This run uses the IHP SG13G2 PDK with a modified .lib file. The gates' delay, capacitance and power values were changed, so the results differ from those of the original IHP SG13G2. The other PDK files (.lef, .gds, wire RC) are unchanged.

File: config.mk
export PLATFORM = ihp-sg13g2
export DESIGN_NAME = mem_port_arbiter
export DESIGN_NICKNAME = d
export VERILOG_FILES = /design/src/rtl/mem_port_arbiter.sv
export SDC_FILE = /design/constraint.sdc
export NUM_CORES = 1
export LEC_CHECK = 0
export ABC_AREA = 1
export BUFFER_PORTS_ARGS = -buffer_cell sg13g2_buf_2
export CAP_MARGIN = 20
export CORE_AREA = 24 24 87 90
export DETAILED_ROUTE_END_ITERATION = 8
export DIE_AREA = 0 0 111 114
export LIB_FILES = /design/modified/sg13g2_stdcell_typ_1p20V_25C.lib
export PLACE_DENSITY = 0.75
export SLEW_MARGIN = 10
export SYNTH_ARGS = -nofsm -noshare
export SYNTH_HDL_FRONTEND = slang
export SYNTH_SLANG_ARGS = --single-unit
File: constraint.sdc
create_clock -name clk -period 0.9 [get_ports clk]
set_clock_uncertainty 0.1 [all_clocks]
set_input_delay 0.135 -clock clk [delete_from_list [all_inputs] [get_ports clk]]
set_output_delay 0.135 -clock clk [all_outputs]
set_load 0.05 [all_outputs]
File: src/rtl/mem_port_arbiter.sv
// -----------------------------------------------------------------------------
// mem_port_arbiter
//
// Shares the data port (port B) of the dual-port memory between the CPU data
// path and an external requester (program loader / debug access). Ownership
// is held across bursts. An owner is forced to yield after MAX_BURST beats,
// but only while the other requester is waiting. Read data from the
// synchronous memory is passed straight through. A per-requester valid strobe
// marks the cycle after each read beat. Port A (instruction fetch) is not
// handled here.
//
// Parameters:
//   AW            address width
//   DW            data width
//   MAX_BURST     beats an owner may take before yielding to a waiting
//                 requester (1..15)
//   CPU_PRIORITY  1: CPU wins every tie from IDLE; 0: ties alternate
//
// Ports:
//   clk, rst                       clock, asynchronous active-high reset
//   cpu_req/we/addr/wdata          CPU beat request, held until granted
//   cpu_gnt, cpu_stall, cpu_rvalid CPU grant, stall (req & ~gnt), read valid
//   ext_req/we/addr/wdata          external beat request, held until granted
//   ext_gnt, ext_rvalid            external grant, read valid
//   rdata                          memory read data, shared by both requesters
//   mem_we_b, mem_addr_b,
//   mem_write_data_b               port B controls, driven by the granted side
//   mem_data_out_b                 port B read data (1-cycle latency)
// -----------------------------------------------------------------------------
module mem_port_arbiter #(
    parameter int AW           = 8,
    parameter int DW           = 8,
    parameter int MAX_BURST    = 4,
    parameter int CPU_PRIORITY = 0
) (
    input  logic          clk,
    input  logic          rst,

    input  logic          cpu_req,
    input  logic          cpu_we,
    input  logic [AW-1:0] cpu_addr,
    input  logic [DW-1:0] cpu_wdata,
    output logic          cpu_gnt,
    output logic          cpu_stall,
    output logic          cpu_rvalid,

    input  logic          ext_req,
    input  logic          ext_we,
    input  logic [AW-1:0] ext_addr,
    input  logic [DW-1:0] ext_wdata,
    output logic          ext_gnt,
    output logic          ext_rvalid,

    output logic [DW-1:0] rdata,

    output logic          mem_we_b,
    output logic [AW-1:0] mem_addr_b,
    output logic [DW-1:0] mem_write_data_b,
    input  logic [DW-1:0] mem_data_out_b
);

    typedef enum logic [1:0] {
        IDLE    = 2'd0,
        OWN_CPU = 2'd1,
        OWN_EXT = 2'd2
    } state_t;

    localparam logic [3:0] BURST_LIMIT = 4'(MAX_BURST);
    localparam logic       OWNER_CPU   = 1'b0;
    localparam logic       OWNER_EXT   = 1'b1;

    state_t     state;
    logic [3:0] beat_cnt;
    logic       last_owner;
    logic       rd_pend_cpu;
    logic       rd_pend_ext;
    logic       burst_left;

    // An owner keeps getting beats past the limit as long as nobody else
    // is waiting; the limit only matters when the other side wants the port.
    assign burst_left = (beat_cnt < BURST_LIMIT);

    assign cpu_gnt   = (state == OWN_CPU) && cpu_req && (burst_left || !ext_req);
    assign ext_gnt   = (state == OWN_EXT) && ext_req && (burst_left || !cpu_req);
    assign cpu_stall = cpu_req && !cpu_gnt;

    assign cpu_rvalid = rd_pend_cpu;
    assign ext_rvalid = rd_pend_ext;
    assign rdata      = mem_data_out_b;

    // Port B is driven only by a granted requester; otherwise it is parked at
    // zero so no stray write can reach the memory.
    always_comb begin
        mem_we_b         = 1'b0;
        mem_addr_b       = '0;
        mem_write_data_b = '0;
        if (cpu_gnt) begin
            mem_we_b         = cpu_we;
            mem_addr_b       = cpu_addr;
            mem_write_data_b = cpu_wdata;
        end else if (ext_gnt) begin
            mem_we_b         = ext_we;
            mem_addr_b       = ext_addr;
            mem_write_data_b = ext_wdata;
        end
    end

    // Ownership FSM, burst counter and read-pending flags. Entering an owner
    // state always restarts the burst count and records who owns the port,
    // so a tie from IDLE can go to the side that did not own it last.
    always_ff @(posedge clk or posedge rst) begin
        if (rst) begin
            state       <= IDLE;
            beat_cnt    <= 4'd0;
            last_owner  <= OWNER_EXT;
            rd_pend_cpu <= 1'b0;
            rd_pend_ext <= 1'b0;
        end else begin
            rd_pend_cpu <= cpu_gnt && !cpu_we;
            rd_pend_ext <= ext_gnt && !ext_we;

            case (state)
                IDLE: begin
                    if (cpu_req && ext_req) begin
                        if ((CPU_PRIORITY != 0) || (last_owner == OWNER_EXT)) begin
                            state      <= OWN_CPU;
                            beat_cnt   <= 4'd0;
                            last_owner <= OWNER_CPU;
                        end else begin
                            state      <= OWN_EXT;
                            beat_cnt   <= 4'd0;
                            last_owner <= OWNER_EXT;
                        end
                    end else if (cpu_req) begin
                        state      <= OWN_CPU;
                        beat_cnt   <= 4'd0;
                        last_owner <= OWNER_CPU;
                    end else if (ext_req) begin
                        state      <= OWN_EXT;
                        beat_cnt   <= 4'd0;
                        last_owner <= OWNER_EXT;
                    end
                end

                OWN_CPU: begin
                    // Hand over directly when the other side is waiting,
                    // either because the owner let go or used up its burst.
                    if (ext_req && (!cpu_req || !burst_left)) begin
                        state      <= OWN_EXT;
                        beat_cnt   <= 4'd0;
                        last_owner <= OWNER_EXT;
                    end else if (!cpu_req) begin
                        state <= IDLE;
                    end else if (cpu_gnt && burst_left) begin
                        beat_cnt <= beat_cnt + 4'd1;
                    end
                end

                OWN_EXT: begin
                    if (cpu_req && (!ext_req || !burst_left)) begin
                        state      <= OWN_CPU;
                        beat_cnt   <= 4'd0;
                        last_owner <= OWNER_CPU;
                    end else if (!ext_req) begin
                        state <= IDLE;
                    end else if (ext_gnt && burst_left) begin
                        beat_cnt <= beat_cnt + 4'd1;
                    end
                end

                default: begin
                    state <= IDLE;
                end
            endcase
        end
    end

endmodule

File: ihp-sg13g2_excerpts/config.mk
# From ihp-sg13g2/config.mk (excerpt)
# A value set with ?= is a default, which the design's own settings replace.
export DONT_USE_CELLS += \
sg13g2_lgcp_1 \
sg13g2_sighold \
sg13g2_slgcp_1 \
sg13g2_dfrbp_2
export MIN_ROUTING_LAYER    ?= Metal2
export MAX_ROUTING_LAYER    ?= Metal5
File: ihp-sg13g2_excerpts/tech.lef
# From ihp-sg13g2/lef/sg13g2_tech.lef (excerpt)
LAYER Metal2
  TYPE ROUTING ;
  DIRECTION VERTICAL ;
  PITCH 0.48 ;
  WIDTH 0.20 ;
END Metal2
LAYER Metal3
  TYPE ROUTING ;
  DIRECTION HORIZONTAL ;
  PITCH 0.42 ;
  WIDTH 0.20 ;
END Metal3
LAYER Metal4
  TYPE ROUTING ;
  DIRECTION VERTICAL ;
  PITCH 0.48 ;
  WIDTH 0.20 ;
END Metal4
LAYER Metal5
  TYPE ROUTING ;
  DIRECTION HORIZONTAL ;
  PITCH 0.42 ;
  WIDTH 0.20 ;
END Metal5
# From ihp-sg13g2/lef/sg13g2_stdcell.lef (excerpt)
SITE CoreSite
  CLASS CORE ;
  SIZE 0.48 BY 3.78 ;
END CoreSite
File: ihp-sg13g2_excerpts/setRC.tcl
# From ihp-sg13g2/setRC.tcl (excerpt)
# Resistance in kohm and capacitance in pF, per um of wire. Final timing uses extracted values instead.
set_layer_rc -layer Metal2 -resistance 2.53519E-03 -capacitance 1.69121E-04
set_layer_rc -layer Metal3 -resistance 1.54329E-03 -capacitance 1.82832E-04
set_layer_rc -layer Metal4 -resistance 6.31424E-04 -capacitance 1.66454E-04
set_layer_rc -layer Metal5 -resistance 6.84051E-04 -capacitance 8.57431E-05
set_wire_rc -signal -resistance 2.07259E-03 -capacitance 1.73072E-04
set_wire_rc -clock -resistance 2.48603E-03 -capacitance 1.44812E-04
File: ihp-sg13g2_excerpts/modified/cells.lib
/* Modified .lib (not the original IHP SG13G2 values) */
/* An excerpt, not the whole library; the values are the modified ones that the flow read. Cells:
   for some kinds of gate, the type with the most total area after synthesis of the first run. It
   also covers part of the worst setup path after synthesis of the first run. Delay tables are given
   for some arcs of that path, cut to the rows and columns near its slews and loads. The other
   tables are samples, cut to their first index points. Other cells, attributes and tables are
   omitted. */
/* /design/modified/sg13g2_stdcell_typ_1p20V_25C.lib (modified) */
library (sg13g2_stdcell_typ_1p20V_25C) {
  delay_model : table_lookup;
  capacitive_load_unit (1,pf);
  leakage_power_unit : "1pW";
  time_unit : "1ns";
  voltage_unit : "1V";
  nom_voltage : 1.2;
  power_lut_template (POWER_7x7ds1) {
    variable_1 : input_transition_time;
    variable_2 : total_output_net_capacitance;
  }
  lu_table_template (TIMING_DELAY_7x7ds1) {
    variable_1 : input_net_transition;
    variable_2 : total_output_net_capacitance;
  }
  power_lut_template (passive_POWER_7x1ds1) {
    variable_1 : input_transition_time;
  }
  cell (sg13g2_a21oi_1) {
    area : 9.072;
    cell_leakage_power : 100.74;
    pin (Y) {
      direction : "output";
      function : "!((A1*A2)+B1)";
      max_capacitance : 0.3;
      timing () {
        related_pin : "A1";
        timing_sense : negative_unate;
        timing_type : combinational;
        cell_rise (TIMING_DELAY_7x7ds1) {
          index_1 ("0.0186, 0.0966, 0.174");
          index_2 ("0.001, 0.0234, 0.039");
          values ( \
            "0.050663, 0.192999, 0.290235", \
            "0.0784596, 0.228055, 0.325749", \
            "0.0936755, 0.257528, 0.356465" \
          );
        }
      }
    }
    pin (A1) {
      direction : "input";
      capacitance : 0.00195905;
    }
    pin (A2) {
      direction : "input";
      capacitance : 0.00198217;
    }
    pin (B1) {
      direction : "input";
      capacitance : 0.00187089;
    }
  }
  cell (sg13g2_and2_1) {
    area : 9.072;
    cell_leakage_power : 199.535;
    pin (X) {
      direction : "output";
      function : "(A*B)";
      max_capacitance : 0.3;
      timing () {
        related_pin : "A";
        timing_sense : positive_unate;
        timing_type : combinational;
        cell_rise (TIMING_DELAY_7x7ds1) {
          index_1 ("0.0186, 0.0966, 0.174");
          index_2 ("0.001, 0.0234, 0.039");
          values ( \
            "0.0603307, 0.122925, 0.162694", \
            "0.0896234, 0.153103, 0.192804", \
            "0.108846, 0.173077, 0.212984" \
          );
        }
      }
    }
    pin (A) {
      direction : "input";
      capacitance : 0.00175437;
    }
    pin (B) {
      direction : "input";
      capacitance : 0.00174992;
    }
  }
  cell (sg13g2_buf_1) {
    area : 7.2576;
    cell_leakage_power : 189.745;
    pin (X) {
      direction : "output";
      function : "A";
      max_capacitance : 0.3;
      timing () {
        related_pin : "A";
        timing_sense : positive_unate;
        timing_type : combinational;
        cell_fall (TIMING_DELAY_7x7ds1) {
          index_1 ("0.0186, 0.0966, 0.174");
          index_2 ("0.0234, 0.039");
          values ( \
            "0.0895495, 0.118502", \
            "0.117973, 0.146981", \
            "0.135675, 0.164773" \
          );
        }
      }
    }
    pin (A) {
      direction : "input";
      capacitance : 0.00158437;
    }
  }
  cell (sg13g2_dfrbpq_1) {
    area : 48.9888;
    cell_leakage_power : 418.623;
    pin (Q) {
      direction : "output";
      function : "IQ";
      max_capacitance : 0.3;
      timing () {
        related_pin : "CLK";
        timing_sense : non_unate;
        timing_type : rising_edge;
        cell_rise (TIMING_DELAY_7x7ds1) {
          index_1 ("0.0186, 0.0966, 0.174");
          index_2 ("0.001, 0.0234");
          values ( \
            "0.117234, 0.166167", \
            "0.145412, 0.194776", \
            "0.164664, 0.213938" \
          );
        }
      }
    }
    pin (CLK) {
      direction : "input";
      capacitance : 0.00191108;
      internal_power () {
        rise_power (passive_POWER_7x1ds1) {
          index_1 ("0.0186, 0.0966, 0.174");
          values ( \
            "0.012041, 0.0116199, 0.0116487" \
          );
        }
      }
    }
    pin (D) {
      direction : "input";
      capacitance : 0.000979538;
    }
    pin (RESET_B) {
      direction : "input";
      capacitance : 0.0035098;
    }
    ff (IQ,IQN) {
      clear : "RESET_B'";
      clocked_on : "CLK";
      next_state : "D";
    }
  }
  cell (sg13g2_inv_1) {
    area : 5.4432;
    cell_leakage_power : 52.9227;
    pin (Y) {
      direction : "output";
      function : "!(A)";
      max_capacitance : 0.3;
    }
    pin (A) {
      direction : "input";
      capacitance : 0.00260938;
    }
  }
  cell (sg13g2_inv_2) {
    area : 7.2576;
    pin (Y) {
      direction : "output";
      function : "!(A)";
      max_capacitance : 0.6;
      timing () {
        related_pin : "A";
        timing_sense : negative_unate;
        timing_type : combinational;
        cell_fall (TIMING_DELAY_7x7ds1) {
          index_1 ("0.0186, 0.0966");
          index_2 ("0.001, 0.0468");
          values ( \
            "0.0200712, 0.0831336", \
            "0.039693, 0.136009" \
          );
        }
      }
    }
    pin (A) {
      direction : "input";
      capacitance : 0.00516414;
    }
  }
  cell (sg13g2_nand2_1) {
    area : 7.2576;
    cell_leakage_power : 70.6837;
    pin (Y) {
      direction : "output";
      function : "!(A*B)";
      max_capacitance : 0.3;
      timing () {
        related_pin : "A";
        timing_sense : negative_unate;
        timing_type : combinational;
        cell_fall (TIMING_DELAY_7x7ds1) {
          index_1 ("0.0186, 0.0966, 0.174");
          index_2 ("0.001, 0.0234, 0.039");
          values ( \
            "0.0337672, 0.139039, 0.210429", \
            "0.0592829, 0.185471, 0.257798", \
            "0.0736654, 0.225342, 0.302613" \
          );
        }
      }
      internal_power () {
        related_pin : "B";
        rise_power (POWER_7x7ds1) {
          index_1 ("0.0186, 0.0966, 0.174");
          index_2 ("0.001, 0.0234, 0.039");
          values ( \
            "0.00266623, 0.00286789, 0.00283415", \
            "0.00245771, 0.00268182, 0.00268893", \
            "0.00261673, 0.00259753, 0.00264826" \
          );
        }
      }
    }
    pin (A) {
      direction : "input";
      capacitance : 0.00236646;
    }
    pin (B) {
      direction : "input";
      capacitance : 0.00244206;
    }
  }
  cell (sg13g2_nor2_1) {
    area : 7.2576;
    cell_leakage_power : 126.044;
    pin (Y) {
      direction : "output";
      function : "!(A+B)";
      max_capacitance : 0.3;
    }
    pin (A) {
      direction : "input";
      capacitance : 0.00282783;
    }
    pin (B) {
      direction : "input";
      capacitance : 0.00271473;
    }
  }
  cell (sg13g2_nor3_1) {
    area : 9.072;
    pin (Y) {
      direction : "output";
      function : "!(A+B+C)";
      max_capacitance : 0.3;
      timing () {
        related_pin : "C";
        timing_sense : negative_unate;
        timing_type : combinational;
        cell_rise (TIMING_DELAY_7x7ds1) {
          index_1 ("0.0186, 0.0966");
          index_2 ("0.001, 0.0234");
          values ( \
            "0.0577185, 0.268698", \
            "0.0839244, 0.299586" \
          );
        }
      }
    }
    pin (A) {
      direction : "input";
      capacitance : 0.00280021;
    }
    pin (B) {
      direction : "input";
      capacitance : 0.0028107;
    }
    pin (C) {
      direction : "input";
      capacitance : 0.00269585;
    }
  }
  cell (sg13g2_o21ai_1) {
    area : 9.072;
    cell_leakage_power : 178.562;
    pin (Y) {
      direction : "output";
      function : "!((A1+A2)*B1)";
      max_capacitance : 0.3;
      timing () {
        related_pin : "A2";
        timing_sense : negative_unate;
        timing_type : combinational;
        cell_rise (TIMING_DELAY_7x7ds1) {
          index_1 ("0.0186, 0.0966");
          index_2 ("0.039, 0.0648");
          values ( \
            "0.320499, 0.496097", \
            "0.356119, 0.531834" \
          );
        }
      }
      internal_power () {
        related_pin : "B1";
        rise_power (POWER_7x7ds1) {
          index_1 ("0.0186, 0.0966");
          index_2 ("0.001, 0.0234, 0.039");
          values ( \
            "0.00238207, 0.00310443, 0.00309371", \
            "0.00216635, 0.00277245, 0.00282726" \
          );
        }
      }
    }
    pin (A1) {
      direction : "input";
      capacitance : 0.00259609;
    }
    pin (A2) {
      direction : "input";
      capacitance : 0.00257226;
    }
    pin (B1) {
      direction : "input";
      capacitance : 0.00247142;
    }
  }
  cell (sg13g2_xnor2_1) {
    area : 14.5152;
    cell_leakage_power : 245.406;
    pin (Y) {
      direction : "output";
      function : "!(A^B)";
      max_capacitance : 0.3;
      timing () {
        related_pin : "A";
        timing_sense : non_unate;
        timing_type : combinational;
        cell_rise (TIMING_DELAY_7x7ds1) {
          index_1 ("0.0186, 0.0966");
          index_2 ("0.001, 0.0234");
          values ( \
            "0.0614676, 0.210649", \
            "0.0925897, 0.246999" \
          );
        }
      }
    }
    pin (A) {
      direction : "input";
      capacitance : 0.00483474;
    }
    pin (B) {
      direction : "input";
      capacitance : 0.00437595;
    }
  }
}
# results with the modified .lib
Cells and area after synthesis of the first run, for the excerpt's cell types
Cells by type
  dfrbpq_1: count 9, area of all instances 440.9 um^2
  nand2_1: count 36, area of all instances 261.3 um^2
  o21ai_1: count 20, area of all instances 181.4 um^2
  inv_1: count 20, area of all instances 108.9 um^2
  buf_1: count 9, area of all instances 65.3 um^2
  nor2_1: count 9, area of all instances 65.3 um^2
  a21oi_1: count 4, area of all instances 36.3 um^2
  and2_1: count 2, area of all instances 18.1 um^2
  inv_2: count 2, area of all instances 14.5 um^2
  xnor2_1: count 1, area of all instances 14.5 um^2
  nor3_1: count 1, area of all instances 9.1 um^2
  types not in the excerpt (11): count 23, area of all instances 255.8 um^2
  total: count 136, area of all instances 1471.5 um^2

Worst setup path after synthesis of the first run, arc by arc
OpenSTA, ideal clock, no wires.
Start of the path
  kind: register -> output
  launch clock arrival: 0.0000 ns
Arcs
  dfrbpq_1: arc CLK -> Q, edges rise -> rise, input slew 0.0000 ns, output load 0.0187 pF, cell delay 0.1491 ns, arrival at the output 0.1491 ns
  inv_2: arc A -> Y, edges rise -> fall, input slew 0.0638 ns, output load 0.0104 pF, cell delay 0.0482 ns, arrival at the output 0.1973 ns
  nor3_1: arc C -> Y, edges fall -> rise, input slew 0.0343 ns, output load 0.0024 pF, cell delay 0.0762 ns, arrival at the output 0.2736 ns
  nand2_1: arc A -> Y, edges rise -> fall, input slew 0.0761 ns, output load 0.0034 pF, cell delay 0.0653 ns, arrival at the output 0.3389 ns
  buf_1: arc A -> X, edges fall -> fall, input slew 0.0475 ns, output load 0.0246 pF, cell delay 0.1023 ns, arrival at the output 0.4412 ns
  o21ai_1: arc A2 -> Y, edges fall -> rise, input slew 0.0694 ns, output load 0.0500 pF, cell delay 0.4186 ns, arrival at the output 0.8598 ns
End of the path
  data arrival time: 0.8598 ns
  data required time: 0.6650 ns
  slack: -0.1948 ns

# results with the modified .lib
==> results.tsv, run 1 <==
metric	value	unit
outcome	finished with violations	
violated checks	setup timing	
Logic pwr share	62.1	%
Worst Max-Slew Pin Slew	0.1360	ns
final core occ	69.70	%
Tap Count	0	
die width	111	µm
Int Pwr	0.001557	W
Yosys reg bits	9	
overall routing resource usage	5.842	%
Syn. warnings	1	
Die H	114	µm
Die Area	12650	µm²
max cap viols	0	
DRC	0	
initial antenna violation count	0	
Slew HR	94.58	%
post-layout min period	1.075	ns
worst-case reg-to-reg path depth	8	
Vias	1153	
critical path arrival	0.84	ns
pwr dens	975.9	nW/µm²
Clk network pwr share	5.7	%
Rows	16	
Worst R2R Setup Slack	-0.04	ns
top cell type by total area after synthesis	dfrbpq_1	
CP startpoint kind	register	
htree depth	1	
worst hold stages	2	
Initial Utilization	38.69	%
Routed Antenna Nets	0	
clk buf depth	2	
Post-Route WL	5.523	mm
DR WL/cell	24.44	µm
total gr overflow	0	
Avg Cell Area, Syn	10.82	µm²
setup ws final	-0.1752	ns
Yosys top cell area share	29.96	%
Port Buffers	59	
IO Pins	76	
ant diodes	0	
vias in the first global route	1161	
Seq pwr share	32.2	%
worst hold start	ext_we	
worst min-delay path category	input port to register	
required time of the critical path	0.66	ns
Worst-Skew Late Latency	0.12	ns
Cells after Synth	136	
DP HPWL	4.221	mm
PnR Total Power	0.002587	W
RR Endpoint	last_owner$_DFFE_PP1P_	
CTS buffer count	3	
worst min-delay path endpoint	ext_rvalid$_DFF_PP0_	
Via density	5.102	
Iter 0 DRT Violations	70	
Max VDD drop	13820	µV
Final Hold Vio Count	0	
Final Cycle Share	119.5	%
final slew viol count	0	
Distinct cells, synth	22	
root buf cell	buf_2	
nature of the critical path endpoint	output pin	
Syn Nets	182	
Switching Share	39.82	%
CTS tree	done	
net switching power	0.001030	W
share of layout cells above drive strength 1	53.54	%
synthesized cell area	1471	µm²
largest net degree at the start of global routing	8	
Area contributors post-synth	dfrbpq_1, nand2_1, o21ai_1, inv_1, buf_1	
clk sink count	9	
Max Freq	930.1	MHz
first-pass GRT wire length	7.956	mm
gpl congestion	0.5745	
RSZ-0062 raised after global routing	true	
Initial DRT Pass Iterations	4	
Area Overhead vs Synth	80.15	%
fin nets	273	
Core Area	3803	µm²
Critical R2R Launch	state[0]$_DFFE_PP0P_	
Seq/Total Area, Yosys	29.96	%
critical path type	register to output pin	
clock slew at reported path FFs	0.04	ns
Crit Path Max Fanout	7	
Leak	108.2	nW
final-report setup violation count	25	
max-fanout violation count	0	
[worst max-delay path by stage]
| stage | from | end | slack [ns] |
|---|---|---|---|
| after floorplan | state[1]$_DFFE_PP0P_ | mem_addr_b[0] | -0.13 |
| after global placement | ext_req | mem_write_data_b[2] | -0.06 |
| final | state[1]$_DFFE_PP0P_ | mem_write_data_b[5] | -0.18 |
| after detailed placement | ext_req | mem_write_data_b[7] | -0.11 |
| after CTS | state[0]$_DFFE_PP0P_ | mem_write_data_b[7] | -0.16 |
| after global routing | state[1]$_DFFE_PP0P_ | mem_addr_b[0] | -0.24 |
[per-layer routing]
| metal | share of wire, % | vias to the layer above | GRT usage [%] | wire (µm) |
|---|---|---|---|---|
| Metal1 | - | 594 | - | - |
| Metal2 | 60 | 513 | 17.16 | 3294 |
| Metal3 | 35 | 46 | 6.934 | 1952 |
| Metal4 | 5.0 | 0 | 0.8484 | 275 |
| Metal5 | 0 | - | 0 | 0 |
[synth_stat cells (all sizes together)]
cell type	n
nand2	40
inv	24
o21ai	20
nor2	12
buf	11
dfrbpq	9
nand3	5
a21oi	4
nor2b	4
and2	2
nor3	2
nand2b	1
xnor2	1
xor2	1
[registers in the layout (all words and copies together) (netlist names)]
| name | cells |
|---|---|
| cpu_rvalid | 1 |
| last_owner | 1 |
| ext_rvalid | 1 |
| state | 2 |
| beat_cnt | 4 |
[cell usage in the layout (no fill, tap or decap), types with 3 or more instances in the layout]
cell type / synthesis / final
nand2_1: 36 / 21
buf_4: 0 / 6
nor2_2: 3 / 8
nor2_1: 9 / 4
inv_4: 2 / 3
o21ai_1: 20 / 20
inv_1: 20 / 18
dfrbpq_1: 9 / 5
nand3_1: 5 / 5
buf_1: 9 / 23
nand2_2: 4 / 19
buf_8: 1 / 18
dfrbpq_2: 0 / 4
buf_2: 1 / 54
inv_2: 2 / 3
[critical path, cell delays in order, from the launching register on]
cell and delay [ns]:
dfrbpq_2 0.16, inv_4 0.03, nor3_2 0.08, nand2_2 0.08
buf_8 0.08, buf_2 0.07, o21ai_1 0.12, buf_8 0.10
[power by group through the flow]
| stage | sequential (W) | combinational, W | clock [W] |
|---|---|---|---|
| after floorplan | 0.000850 | 0.000826 | 0 |
| after global placement | 0.000827 | 0.00113 | 0 |
| after detailed placement | 0.000835 | 0.00117 | 0 |
| after CTS | 0.000829 | 0.00144 | 0.000148 |
| after global routing | 0.000841 | 0.00172 | 0.000162 |
| final | 0.000832 | 0.00161 | 0.000147 |
[layout make-up]
cell class	instances	area, µm²
clock buffers	4	36.29
repair buffers	97	1132
multi-input cells	92	881.8
fillers	196	1152
inverters	24	152.4
flip-flops and latches	9	448.2
[timing repair]
item | 4_1_cts | 5_1_grt
setup buffers | 13 | 8
resized for setup | 48 | 26
pin swaps | 12 | 13
hold endpoints to repair | 0 | 0
hold buffers | 0 | 0
endpoints found under the setup margin | 24 | 28
[through the flow]
stage | hold slack, ns | setup WS (ns) | std cells | setup TNS, ns | cell area (µm²)
floorplan | 0.08167 | -0.1317 | 136 | -2.139 | 1493
global placement | 0.1356 | -0.06126 | 210 | -0.9359 | 2125
detailed placement | 0.1389 | -0.1085 | 210 | -1.522 | 2125
CTS | 0.01058 | -0.1631 | 226 | -3.040 | 2509
global route | 0.007288 | -0.2370 | 226 | -4.618 | 2651
finish | 0.01200 | -0.1752 | 226 | -3.166 | 2651
[cells by family after synthesis]
family | after synthesis | share of synthesized area, %
simple gates | 66 | 36.74
buf+inv | 35 | 16.52
compound gates | 24 | 14.80
flops | 9 | 29.96
xor+xnor | 2 | 1.973
Power figures use the tool's default switching activity.
==> run 2, diff against run 1 <==
--- a/config.mk
+++ b/config.mk
@@ -6,13 +6,12 @@
 export NUM_CORES = 1
 export LEC_CHECK = 0
 export ABC_AREA = 1
-export BUFFER_PORTS_ARGS = -buffer_cell sg13g2_buf_2
 export CAP_MARGIN = 20
 export CORE_AREA = 24 24 87 90
 export DETAILED_ROUTE_END_ITERATION = 8
 export DIE_AREA = 0 0 111 114
+export DONT_BUFFER_PORTS = 1
 export LIB_FILES = /design/modified/sg13g2_stdcell_typ_1p20V_25C.lib
-export PLACE_DENSITY = 0.75
 export SLEW_MARGIN = 10
 export SYNTH_ARGS = -nofsm -noshare
 export SYNTH_HDL_FRONTEND = slang
# results with the modified .lib
==> run 2 against run 1 <==
The flow still finishes with violations (setup timing). Critical path depth unchanged. Via count decreased by 9.5%. Count of clock-buffer cells in the layout unchanged. First-iteration DRC count increased by 29%. Register-to-register slack got worse by 0.05 ns. Routed wire length increased by 1.6%. Sequential share of layout area increased by 1.1 points. Sequential power increased by 3.1%. Critical path type unchanged. Largest power group unchanged. Highest routed layer unchanged.
==> results.tsv, run 2 (synthesized netlist as in run 1, its figures left out) <==
metric	value	unit
outcome	finished with violations	
violated checks	setup timing	
CTS buffer count	3	
clk sink count	9	
nature of the critical path endpoint	output pin	
initial antenna violation count	0	
Slew HR	90.25	%
die width	111	µm
Via density	5.613	
max cap viols	0	
Tap Count	0	
cell chain of the critical path	o21ai_1 -> nand2_2 -> inv_4 -> buf_8 -> nand2_2 -> o21ai_1 -> buf_4	
Post-Route WL	5.611	mm
worst-path cell with the longest stage delay	dfrbpq_2	
pwr dens	1082	nW/µm²
total gr overflow	0	
DR WL/cell	30.17	µm
post-layout min period	1.144	ns
DP HPWL	4.175	mm
most frequent cells in the layout	nand2_2, buf_8, o21ai_1, buf_1, inv_1	
gpl congestion	0.6305	
Critical R2R Launch	beat_cnt[2]$_DFFE_PP0P_	
overall routing resource usage	5.546	%
IO Pins	76	
Routed Antenna Nets	0	
worst hold start	cpu_req	
Iter 0 DRT Violations	90	
Final Hold Vio Count	0	
Rows	16	
clock slew at reported path FFs	0.04	ns
DRC	0	
CP startpoint	beat_cnt[3]$_DFFE_PP0P_	
clk buf depth	2	
vias in the first global route	985	
ant diodes	0	
Initial Utilization	38.69	%
worst min-delay path category	input port to register	
Die H	114	µm
htree depth	1	
final slew viol count	0	
Die Area	12650	µm²
largest net degree at the start of global routing	8	
setup ws final	-0.2439	ns
Most flops, register	beat_cnt	
Worst Max-Slew Pin Slew	0.2445	ns
Worst-Skew Late Latency	0.12	ns
Leak	115.3	nW
Area Overhead vs Synth	68.68	%
WHS	0.1328	ns
Final Cycle Share	127.1	%
CTS tree	done	
root buf cell	buf_2	
commonest non-fill, non-tap cell in the layout	nand2_2	
share of layout cells above drive strength 1	46.24	%
RSZ-0062 raised after global routing	true	
critical path type	register to output pin	
Placement Setup Slack	-0.07560	ns
slowest stage delay, CP	0.15	ns
Port Buffers	0	
Crit Path Max Fanout	6	
CP startpoint kind	register	
max-fanout violation count	0	
fin nets	233	
final-report setup violation count	26	
first-pass GRT wire length	7.502	mm
Max Freq	874.2	MHz
required time of the critical path	0.66	ns
max reg flops	4	
Vias	1044	
Max VDD drop	12830	µV
critical path arrival	0.91	ns
registers with the most flip-flops	beat_cnt x4, state x2	
Initial DRT Pass Iterations	4	
Core Area	3803	µm²
-- run 2: changes by cell type in the layout (fill, tap and decap cells not counted), moves of 2 or more --
| cell | change |
|---|---|
| buf_8 | +3 |
| nand2_1 | -6 |
| buf_2 | -45 |
| buf_1 | -3 |
| and2_1 | -2 |
| dlygate4sd3_1 | +2 |
| and2_2 | +2 |
| buf_16 | +3 |
| nand2_2 | +6 |
-- run 2: what timing repair did --
item,CTS,global route
pin swaps,17,18
resized for setup,51,36
setup buffers,7,5
hold endpoints to repair,2,0
endpoints found under the setup margin,24,26
hold buffers,2,0
-- run 2: path summary, 6_finish.rpt --
check	endpoint	cells past startpoint	slack (ns)
worst min register to register	last_owner$_DFFE_PP1P_	2	0.17
worst min-delay path	state[0]$_DFFE_PP0P_	3	0.13
worst max register to register	beat_cnt[1]$_DFFE_PP0P_	9	-0.09
worst max-delay path	mem_addr_b[2]	7	-0.24
max in group asynchronous	beat_cnt[1]$_DFFE_PP0P_	2	0.44
min in group asynchronous	beat_cnt[3]$_DFFE_PP0P_	1	0.14
-- run 2: cell type report --
| class | instances | area [µm²] |
|---|---|---|
| timing repair buffer | 57 | 941.7 |
| inverter | 24 | 163.3 |
| clock buffer | 4 | 36.29 |
| sequential | 9 | 446.3 |
| fill | 200 | 1321 |
| multi-input combinational | 92 | 894.5 |
-- run 2: through the flow --
step	std cells	cell area, µm²	utilization, %	TNS, ns	power [W]
2_1_floorplan	136	1493	-	-2.139	0.001676
3_3_place_gp	169	1756	46.18	-0.4618	0.001905
3_5_place_dp	169	1756	46.18	-0.9230	0.001951
4_1_cts	182	2192	57.63	-2.608	0.002361
5_1_grt	186	2482	65.27	-5.997	0.002807
6_report	186	2482	65.27	-4.359	0.002685
-- run 2: routing by layer --
metal | global-route usage [%] | wire length [µm] | share of wire (%)
Metal4 | 0 | 191 | 3.4
Metal2 | 16.00 | 3321 | 59
Metal5 | 0 | 0 | 0
Metal3 | 7.388 | 2097 | 37
-- run 2: report_power, final --
group | switching (W) | internal [W]
registers | 0.0000860 | 0.000772
logic | 0.000886 | 0.000805
clock network | 0.0000652 | 0.0000695
total | 0.00104 | 0.00165
-- run 2: critical path, delay by kind of cell, from the launching register on --
kind                   cells  cell delay, ns
buffers and inverters      3            0.27
AO/OA/AOI/OAI              2            0.20
AND/OR/NAND/NOR            2            0.17
flip-flops                 1            0.15
==> run 3, diff against run 2 <==
--- a/config.mk
+++ b/config.mk
@@ -8,6 +8,7 @@
 export ABC_AREA = 1
 export CAP_MARGIN = 20
 export CORE_AREA = 24 24 87 90
+export CTS_CLUSTER_SIZE = 8
 export DETAILED_ROUTE_END_ITERATION = 8
 export DIE_AREA = 0 0 111 114
 export DONT_BUFFER_PORTS = 1
==> constraint.sdc (replaced) <==
create_clock -name clk -period 1.25 [get_ports clk]
set_clock_uncertainty 0.1 [all_clocks]
set_input_delay 0.1875 -clock clk [delete_from_list [all_inputs] [get_ports clk]]
set_output_delay 0.1875 -clock clk [all_outputs]
set_load 0.05 [all_outputs]
# results with the modified .lib
==> run 3 against run 2 <==
The run now ends clean. Setup slack gained 0.31 ns. Routed wire length down 27%. Utilization decreased by 19 points. Sequential share of layout area rose by 7.2 points. Global-route usage is 1.2 points lower. Clock power decreased by 32%. Largest cell class is now multi-input gates. Largest power group unchanged.
==> results.tsv, run 3 (synthesized netlist as in run 1, its figures left out) <==
metric	value	unit
outcome	finished clean	
final instance area	1756	µm²
most frequent cells in the layout	nand2_1, o21ai_1, inv_1, buf_2, buf_1	
top cell family by delay on the critical path	buffers and inverters	
Initial Utilization	38.69	%
Vias	846	
Most flops, register	beat_cnt	
Crit Path Max Fanout	7	
max reg flops	4	
Metal3 WL	1.589	mm
Die Area	12650	µm²
vias in the first global route	856	
clk sink count	9	
commonest non-fill, non-tap cell in the layout	nand2_1	
total gr overflow	0	
Post-Route WL	4.084	mm
critical path type	register to output pin	
Slew HR	92.40	%
CTS tree	done	
gpl congestion	0.5886	
final-report setup violation count	0	
die width	111	µm
filler cell count	252	
placed insts	153	
overall routing resource usage	4.371	%
Leak	118.6	nW
largest net degree at the start of global routing	8	
clk buf depth	2	
DRC	0	
clock slew at reported path FFs	0.04	ns
hold_buf cts	0	
registers with the most flip-flops	beat_cnt x4, state x2	
critical path arrival	0.90	ns
ant diodes	0	
Via density	5.288	
most used cell, CP	inv_4	
Worst-Skew Late Latency	0.11	ns
Initial DRT Pass Iterations	4	
WHS	0.01686	ns
IO Pins	76	
post-route insts no fill	160	
Die H	114	µm
initial antenna violation count	0	
setup TNS	0	ns
first-pass GRT wire length	5.961	mm
Core Area	3803	µm²
Final Cycle Share	94.65	%
worst-path cell with the longest stage delay	dfrbpq_2	
DR WL/cell	25.53	µm
Area Overhead vs Synth	19.36	%
Final Hold Vio Count	0	
Worst Max-Slew Pin Slew	0.1906	ns
max-fanout violation count	0	
post-layout min period	1.183	ns
max cap viols	0	
Max Freq	845.2	MHz
placement-stage cell area	1606	µm²
cell chain of the critical path	inv_4 -> nor3_2 -> nand2_2 -> inv_4 -> buf_2 -> nand2_1 -> o21ai_1 -> buf_4	
CP startpoint kind	register	
wl on Metal2	2.386	mm
share of layout cells above drive strength 1	25.62	%
DP HPWL	3.655	mm
Max VDD drop	8051	µV
sum of buffers and inverters on the critical path	4	
slowest stage delay, CP	0.17	ns
Tap Count	0	
Iter 0 DRT Violations	58	
htree depth	1	
Routed Antenna Nets	0	
root buf cell	buf_2	
nature of the critical path endpoint	output pin	
worst min-delay path category	input port to register	
fin nets	207	
CTS buffer count	3	
required time of the critical path	0.96	ns
Worst R2R Setup Slack	0.36	ns
Port Buffers	0	
pwr dens	845.3	nW/µm²
Rows	16	
final slew viol count	0	
final core occ	46.18	%
Metal4 routed WL	108	µm
[run 3: changes by cell type in the layout (fill, tap and decap cells not counted), sizes merged]
cell / before / now
dlygate4sd3: 2 / 0
buf: 59 / 35
[run 3: final cells by class]
type,instances,area (µm²),area share (%)
Inverter,24,145.2,8.264
Sequential cell,9,442.7,25.21
Clock buffer,4,36.29,2.066
Timing Repair Buffer,31,333.9,19.01
Multi-Input combinational cell,92,798.3,45.45
[run 3: power breakdown]
group          switching (W)  internal, W
clock network      0.0000415    0.0000499
registers          0.0000610     0.000553
logic               0.000502     0.000277
total               0.000604     0.000880
[run 3: per-layer routing]
layer / track usage [%] / part of all wire (%)
Metal2: 12.26 / 58
Metal3: 5.968 / 39
Metal4: 0.1543 / 2.6
Metal5: 0 / 0
[run 3: per-stage QoR]
stage	power [W]	worst slack, ns
floorplan	0.001189	0.07201
global placement	0.001310	0.1419
detailed placement	0.001333	0.09943
CTS	0.001432	0.005752
global route	0.001575	-0.03554
finish	0.001485	0.06692
[run 3: worst paths after layout]
path,startpoint,endpoint,cells past startpoint
setup / recovery,state[0]$_DFFE_PP0P_,mem_addr_b[3],8
setup reg to reg,beat_cnt[2]$_DFFE_PP0P_,beat_cnt[0]$_DFFE_PP0P_,7
hold reg to reg,last_owner$_DFFE_PP1P_,last_owner$_DFFE_PP1P_,2
max in group asynchronous,rst,beat_cnt[0]$_DFFE_PP0P_,2
min in group asynchronous,rst,cpu_rvalid$_DFF_PP0_,1
hold / removal,cpu_we,cpu_rvalid$_DFF_PP0_,1
[run 3: repair_timing]
| action | 4_1_cts | 5_1_grt |
|---|---|---|
| pin swaps | 0 | 2 |
| hold endpoints to repair | 0 | 0 |
| setup buffers | 1 | 2 |
| endpoints found under the setup margin | 6 | 18 |
| resized for setup | 2 | 17 |
